$ cat src/rtl/alu_control_unit.sv
// ALU control decoder: turns the main-decoder operation class plus funct into
// an ALU control code, available combinationally and as a registered copy.
module alu_control_unit #(
  parameter logic [3:0] ILLEGAL_CODE = 4'hF
) (
  input  logic       clk,
  input  logic       rst_n,
  input  logic [1:0] aluop,
  input  logic [5:0] funct,
  output logic [3:0] aluctl,
  output logic       illegal,
  output logic [3:0] aluctl_q,
  output logic       illegal_q
);

  logic [3:0] w_aluctl;
  logic       w_illegal;
  logic [3:0] r_aluctl;
  logic       r_illegal;

  // Full 6-bit funct match: upper-bit patterns fall to the illegal default
  // rather than aliasing onto codes 0..6.
  always_comb begin
    w_aluctl  = 4'd2;
    w_illegal = 1'b0;
    case (aluop)
      2'd0:    w_aluctl = 4'd2;
      2'd1:    w_aluctl = 4'd6;
      2'd2: begin
        case (funct)
          6'd0:    w_aluctl = 4'd2;
          6'd1:    w_aluctl = 4'd6;
          6'd2:    w_aluctl = 4'd0;
          6'd3:    w_aluctl = 4'd12;
          6'd4:    w_aluctl = 4'd1;
          6'd5:    w_aluctl = 4'd7;
          6'd6:    w_aluctl = 4'd13;
          default: begin
            w_aluctl  = ILLEGAL_CODE;
            w_illegal = 1'b1;
          end
        endcase
      end
      default: w_aluctl = 4'd2;
    endcase
  end

  always_ff @(posedge clk or negedge rst_n) begin
    if (!rst_n) begin
      r_aluctl  <= 4'd0;
      r_illegal <= 1'b0;
    end else begin
      r_aluctl  <= w_aluctl;
      r_illegal <= w_illegal;
    end
  end

  assign aluctl    = w_aluctl;
  assign illegal   = w_illegal;
  assign aluctl_q  = r_aluctl;
  assign illegal_q = r_illegal;

endmodule

$ cat config.mk
export PLATFORM = asap7
export DESIGN_NAME = alu_control_unit
export DESIGN_NICKNAME = d
export VERILOG_FILES = /design/src/rtl/alu_control_unit.sv
export SDC_FILE = /design/constraint.sdc
export NUM_CORES = 1
export LEC_CHECK = 0
export BUFFER_PORTS_ARGS = -buffer_cell BUFx4_ASAP7_75t_R
export CAP_MARGIN = 40
export CORE_AREA = 1 1 5.1 5.3
export CORNER = TC
export CTS_BUF_LIST = BUFx4_ASAP7_75t_R
export DETAILED_ROUTE_END_ITERATION = 12
export DIE_AREA = 0 0 6.1 6.3
export PLACE_DENSITY = 0.6
export SYNTH_ARGS = -nofsm -noshare
export SYNTH_HDL_FRONTEND = slang
export SYNTH_SLANG_ARGS = --single-unit
export TNS_END_PERCENT = 10
$ cat constraint.sdc
# times in ps, capacitances in fF
create_clock -name clk -period 205 [get_ports clk]
set_input_delay 30.75 -clock clk [delete_from_list [all_inputs] [get_ports clk]]
set_output_delay 30.75 -clock clk [all_outputs]
set_load 2 [all_outputs]
==> run summary, run 1 <==
The worst path setup slack after routing is 7.26 ps. The final design utilization came out at 43.5%. The global-route wire length before repair came out at between 100 and 150 um. For this run, the detailed router's first-pass iteration total came to 1.

The aggregate global-route resource usage is 2.91%. Setup violations remaining at the end of the flow were counted as 0. The worst setup path is of the input pin to output pin kind. Setup repair after global routing left no endpoint under its margin. The number of buffers on the longest clock path is 2. The ratio of cells with drive above 1 in the final layout is 58.2%. In this run the number of H-tree levels came out at 1. The number of nets in the layout came out at 66. The final weighted congestion of routability-driven global placement is 0.457. The worst-path maximum fanout came out at 5. The count of standard-cell rows came out at 15. The detailed router used layers up to and including M5. The standard cell area after detailed placement came out at 6.49 um^2. Max-cap violations in this run came to 0. The proportion of power drawn by flip-flops and latches is a little over a quarter. The via count of the first global-routing pass was 357.

The tree is rooted in a BUFx4_ASAP7_75t_R. The worst setup timing slack at the placement stage is -8.08 ps. The number of vias after detailed routing is ~330.

The internal power came out at approximately 0.070 mW. The clock network burns 50.6% of the power. The average vias per placed instance came out at 3.86.

The number of post-CTS setup repair buffers is 0. STA classifies the critical path startpoint as an input pin. The amount of wire on M3 after detailed routing is around 37 um.

The repair_antennas step left the layout with diodes totalling 0. The M4 routed wirelength came out at 12 um. After the flow finishes, the layout carries non-filler instances totaling 85. A synthesized cell averages about 0.13 um^2. The effective utilization at floorplan is 21.3%. Measured along the y axis, the die boundary spans 6.30 um. The relative contribution of combinational cells to total power is between 20% and 30%.

The number of warning messages in the yosys log is 1. The share of the clock period used by the worst path came out at 96.5%. The switching power as a share of total power came out at 22.0%. The count of routing violations after the opening detailed-route iteration is 0. The final count of pins violating max slew came out at 0. The largest vdd supply drop came out at 0.00295 V.

The worst hold margin is between 15 and 20 ps. Power comes to between 0.09 and 0.1 mW. The leading cell type by number of instances after synthesis is INVx1_ASAP7_75t_R. The fmax came out at 5.06 GHz. The M2 wire length came out at ~18 um. In the final timing run, aggregate negative setup slack is 0 ps. The clock transition at the registers of the reported paths came out at 11 ps. The placeable core region is roughly 16 um^2.

The static power due to leakage is about 5.6 nW. The minimum period implied by the final worst setup slack is roughly 200 ps. Entering global routing, the biggest net connects 7 pins. The remaining max-slew budget at the tightest pin came out at 90.1%. In the synthesized netlist the dominant register cell turns out to be DFFASRHQNx1_ASAP7_75t_R. Tracing the worst setup path back leads to its startpoint at funct[3]. The commonest cells after synthesis are 7 x INVx1_ASAP7_75t_R, 5 x DFFASRHQNx1_ASAP7_75t_R, 4 x OA21x2_ASAP7_75t_R. The TritonCTS buffer count is 3.

The data arrival time of the worst path came out at 167 ps. From synthesis to final layout, the design area changed by 104%. The post-detailed-placement half-perimeter wirelength is 72.9 um. The async set-or-reset flop fraction in the synthesized netlist is 100%. The combined area of all synthesized cells is 3.50 um^2. The distinct cell type count after synthesis is 12. The number of standard cells after synthesis came out at 26. The slew at the pin closest to its max-slew limit came out at around 32 ps.

The die area is ~38 um^2. TritonCTS built the clock tree. The required time reported for the critical path endpoint came out at 174 ps. The post-route cell area is 7.13 um^2. The power per standard cell area came out at 12700 nW/um^2. The flow ran to the end, and the final reports show no timing, DRC or antenna violations. The number of sinks handled by clock tree synthesis came out at 5. The share of the yosys chip area belonging to registers is 54.2%. The width of the die is 6.10 um. The number of primary I/O pins came out at 20. The cell count after placement came out at between 70 and 80. Dividing the detail-routed wire length by the instance count gives 0.906 um. The detail route stage leaves a number of antenna-violating nets equal to 0. The tightest min-delay check is of the input pin to asynchronous set/reset pin type. The largest total area in the synthesized netlist belongs to DFFASRHQNx1_ASAP7_75t_R. The final hold violation count is 0. The net switching power came out at ~0.02 mW. In this run the worst setup path terminates at aluctl[2]. The number of buffers added on ports came out at 19. The remaining global-route overflow came out at 0. The area share of the largest cell type after synthesis came out at between 50 and 60%. After synthesis, the cell types taking the most area are DFFASRHQNx1_ASAP7_75t_R 54%, OA21x2_ASAP7_75t_R 12%, INVx1_ASAP7_75t_R 8.8%.

For this block, the routed nets add up to 77 um of wire. The flop and latch count out of synthesis is 5. STA classifies the critical path endpoint as an output pin. The count of unresolved DRC violations after routing is 0.
[layout make-up]
cell class / instances / area, um^2
tie: 5 / 0.219
clock buffer: 4 / 0.408
multi-input combinational: 13 / 1.25
fill: 97 / 9.27
inverter: 7 / 0.306
timing repair buffer: 21 / 2.17
sequential: 5 / 1.90
tap: 30 / 0.875
[how the worst min path moves through the flow]
stage / to / startpoint / cells past startpoint / slack (ps)
global placement: aluctl_q[3] / rst_n / 1 / 30
finish: aluctl_q[0] / rst_n / 3 / 16
floorplan: aluctl_q[0] / rst_n / 0 / 10
CTS: aluctl_q[0] / rst_n / 3 / 16
global route: aluctl_q[0] / rst_n / 3 / 16
detailed placement: illegal_q / rst_n / 1 / 30
[flip-flops by register name, indices dropped and copies added (netlist names)]
register and count:
illegal_q 1, aluctl_q 4
[critical path, cell delays in order]
cell and delay (ps):
BUFx4f_ASAP7_75t_R 13, OR3x1_ASAP7_75t_R 39, OA211x2_ASAP7_75t_R 37, AO21x2_ASAP7_75t_R 28, BUFx6f_ASAP7_75t_R 18
[routing by layer]
layer  vias up  track usage [%]
M5           0             3.05
M6           0                0
M7           -                0
M4          14             2.52
M3          25             5.21
M1         135                -
M2         154             3.81
[power groups by stage]
stage          clock (mW)  combinational [mW]  sequential [mW]
3_3_place_gp            0              0.0200           0.0239
2_1_floorplan           0             0.00822           0.0239
3_5_place_dp            0              0.0201           0.0240
6_report           0.0456              0.0211           0.0236
4_1_cts            0.0463              0.0214           0.0236
5_1_grt            0.0477              0.0222           0.0236
[kinds of logic (layout without fill, tap and decap cells)]
kind of cell | after synthesis | count (layout) | synth area share, %
compound gates | 8 | 8 | 22.9
buf+inv | 7 | 32 | 8.75
flops | 5 | 5 | 54.2
other cells | 1 | 5 | 1.25
simple gates | 5 | 5 | 12.9
[timing repair]
action | 4_1_cts | 5_1_grt
hold buffers | 2 | 0
gates resized for setup | 5 | 0
endpoints found under the hold margin | 5 | 0
endpoints found under the setup margin | 1 | 0
[placed cells by master, fill, tap and decap left out]
cell type	instances
BUFx6f_ASAP7_75t_R	1
NOR2x1_ASAP7_75t_R	1
AND2x2_ASAP7_75t_R	1
TIEHIx1_ASAP7_75t_R	5
BUFx4f_ASAP7_75t_R	3
OR3x1_ASAP7_75t_R	1
AO21x2_ASAP7_75t_R	1
AO21x1_ASAP7_75t_R	2
OA21x2_ASAP7_75t_R	4
OR4x1_ASAP7_75t_R	1
INVx1_ASAP7_75t_R	7
BUFx4_ASAP7_75t_R	19
DFFASRHQNx1_ASAP7_75t_R	5
AND3x1_ASAP7_75t_R	1
OA211x2_ASAP7_75t_R	1
BUFx2_ASAP7_75t_R	2
No activity file was read; power rests on OpenSTA's default activity.
==> run 2, diff against run 1 <==
Clock period 205 ps to 239 ps, I/O delays scaled along.
==> run 2 against run 1 <==
Global-route usage fell by 0.19 points. Final area decreased by 2.2%. Clock-buffer cell count unchanged. Sequential share of layout area up 0.61 points. Final cell count decreased by 1.2%. Flip-flop and latch count unchanged. Sequential power decreased by 14%. Critical path depth unchanged. Total power shrank 15%. Via count increased by 1.8%. First-iteration DRC count stayed put. Non-clock buffer count down 1. Critical endpoint unchanged.
==> run summary, run 2 (synthesis results as in run 1) <==
The flow ran to the end, and the final reports show no timing, DRC or antenna violations. The ratio of cells with drive above 1 in the final layout is 57.4% (-0.77 points). The number of flip-flops under the largest register name came out at 4 (unchanged). The number of H-tree branching levels is 1 (unchanged).

The final cell count without fillers came to 84 (-1.2%). TritonCTS built the clock tree. The remaining max-slew budget at the tightest pin came out at 90.3% (+0.19 points). The effective utilization at floorplan came out at 21.3% (unchanged). The filler cell count came out at 102 (+5.2%). The TritonCTS buffer count is 3 (unchanged). The delay of the slowest cell on the worst path came out at 39 ps (about the same).

The remaining global-route overflow was 0 (unchanged). The number of nets in the layout came out at 65 (-1.5%). The largest vdd supply drop was 0.00240 V (-19%). The root buffer cell chosen for the clock tree is BUFx4_ASAP7_75t_R. The internal power is 0.0598 mW (-15%). The library cells used most frequently in the layout, excluding fill and tap cells, are 23 x BUFx4_ASAP7_75t_R, 7 x INVx1_ASAP7_75t_R, 5 x DFFASRHQNx1_ASAP7_75t_R, 5 x TIEHIx1_ASAP7_75t_R, 4 x OA21x2_ASAP7_75t_R. The slowest stage of the critical path belongs to the cell OR3x1_ASAP7_75t_R. The average routed wire per standard cell came out at 0.833 um (-8.0%).

The cell count after placement came to 79 (unchanged). The number of buffers added on ports is 19 (unchanged). The final antenna-violating net count was 0 (unchanged). The proportion of power drawn by flip-flops and latches is 26.4% (+0.3 points). Setup repair after global routing left no endpoint under its margin.

The cell that appears most often on the critical path is BUFx4_ASAP7_75t_R. The via count of the first global-routing pass is 325 (-9.0%). The number of primary I/O pins came out at 20 (unchanged). The data arrival time of the worst path is 187 ps (+20 ps). The number of post-CTS setup repair buffers came to 0 (unchanged). The final weighted congestion of routability-driven global placement is 0.457 (unchanged). The number of vias after detailed routing came out at 334 (+1.8%). The standard cell area after detailed placement came to 6.49 um^2 (unchanged). The width of the die came to 6.10 um (unchanged). The clock transition at the registers of the reported paths came out at 11 ps (about the same). From synthesis to final layout, the design area changed by 99.2%. The worst-path maximum fanout came to 5 (unchanged). The switching power as a share of total power is 21.8% (-0.16 points). The worst setup path is launched from an input pin. The number of endpoints failing setup at the final stage came to 0 (unchanged). The count of antenna diodes in the layout came to 0 (unchanged).

The net switching power is 0.0167 mW (-16%). The number of sinks handled by clock tree synthesis is 5 (unchanged). The number of maximum-capacitance violations is 0 (unchanged). The count of standard-cell rows is 15 (unchanged).

The post-detailed-placement half-perimeter wirelength is 65.7 um (-9.9%). The proportion of power drawn by the clock network is 51.0% (+0.4 points). The slew at the pin closest to its max-slew limit is 31.0 ps (-0.599 ps). The final count of pins violating max slew is 0 (unchanged). The type of element capturing the critical path is an output pin. Derived from the worst setup path, the maximum achievable clock frequency is roughly 4.5 GHz. The count of unresolved DRC violations after routing is 0 (unchanged). The minimum period implied by the final worst setup slack is 223 ps. The routed wire length is 70 um (-9.1%). The number of buffers on the longest clock path is 2 (unchanged). The class of the tightest hold or removal check is input pin to asynchronous set/reset pin. The share of the clock period used by the worst path came out at 93.1%. The final hold violation count came to 0 (unchanged). The count of routing violations after the opening detailed-route iteration came to 0 (unchanged). The static power due to leakage came out at 5.42 nW (-3.7%). The aggregate global-route resource usage came out at 2.72% (-0.19 points). The leading cell type in the layout, fill and taps excluded is BUFx4_ASAP7_75t_R. The average vias per placed instance is 3.98 (+3.0%). The length of the first detailed-routing pass in iterations came out at 1 (unchanged). The critical path goes through BUFx4 > OR3x1 > OA211x2 > AO21x2 > BUFx4. The required time reported for the critical path endpoint is 203 ps (+29 ps).

The vertical extent of the die is 6.30 um (unchanged). The overall power consumption came out at 0.0765 mW (-15%). The relative contribution of combinational cells to total power came out at 22.6% (-0.7 points). The global-route wire length before repair was 121 um (-6.9%). The final total negative setup slack was 0 ps (unchanged). The worst setup path is of the input pin to output pin kind. The maximum number of pins on one net before global-route repair came out at 7 (unchanged). In this run the worst setup path begins at funct[5]. The post-route cell area was 6.97 um^2 (-2.2%). The power per standard cell area came out at 11000 nW/um^2 (-13%). The die area is 38.4 um^2 (unchanged). The placeable core region was 16.4 um^2 (unchanged).
[run 2: changes by cell type in the layout (fill, tap and decap cells not counted)]
cell / delta
BUFx2_ASAP7_75t_R: -1
BUFx4_ASAP7_75t_R: +4
BUFx4f_ASAP7_75t_R: -3
BUFx6f_ASAP7_75t_R: -1
[run 2: repair_timing]
action	4_1_cts	5_1_grt
hold endpoints to repair	5	0
gates resized for setup	0	0
hold buffers	1	0
endpoints found under the setup margin	0	0
[run 2: cell type report]
class	count	area, um^2	share of cell area [%]
timing repair buffer	20	2.01	28.9
tie	5	0.219	3.14
clock buffer	4	0.408	5.86
inverter	7	0.306	4.39
multi-input combinational	13	1.25	18.0
tap	30	0.875	12.6
sequential	5	1.90	27.2
[run 2: stage by stage]
stage	hold WS [ps]	utilization, %	worst slack, ps
finish	2.94	42.5	16.5
CTS	2.63	42.5	15.8
detailed placement	35.3	39.6	15.7
floorplan	14.7	-	67.4
global route	2.46	42.5	13.2
global placement	35.3	39.6	15.8
[run 2: path summary, 6_finish.rpt]
check | end | slack, ps
max | aluctl[2] | 16
min | aluctl_q[0] | 3
max in group asynchronous | illegal_q | 222
min in group clk | aluctl_q[2] | 25
[run 2: power groups by stage]
| stage | combinational (mW) | clock [mW] | sequential [mW] |
|---|---|---|---|
| after floorplan | 0.00705 | 0 | 0.0205 |
| after detailed placement | 0.0172 | 0 | 0.0205 |
| final | 0.0173 | 0.0391 | 0.0202 |
| after CTS | 0.0175 | 0.0394 | 0.0202 |
| after global placement | 0.0171 | 0 | 0.0205 |
| after global routing | 0.0182 | 0.0412 | 0.0202 |
[run 2: metal layers]
metal  track usage, %  up-vias  wire length, um
M1                  -      133                -
M2               3.31      164               16
M3               4.56       23               32
M4               2.98       14               13
M5               2.94        0                8
M6                  0        0                0
M7                  0        -                0
[run 2: critical path: cells and delay by family]
family / cells / cell delay, ps
AO/OA/AOI/OAI: 2 / 62
buffers and inverters: 2 / 49
AND/OR/NAND/NOR: 1 / 39
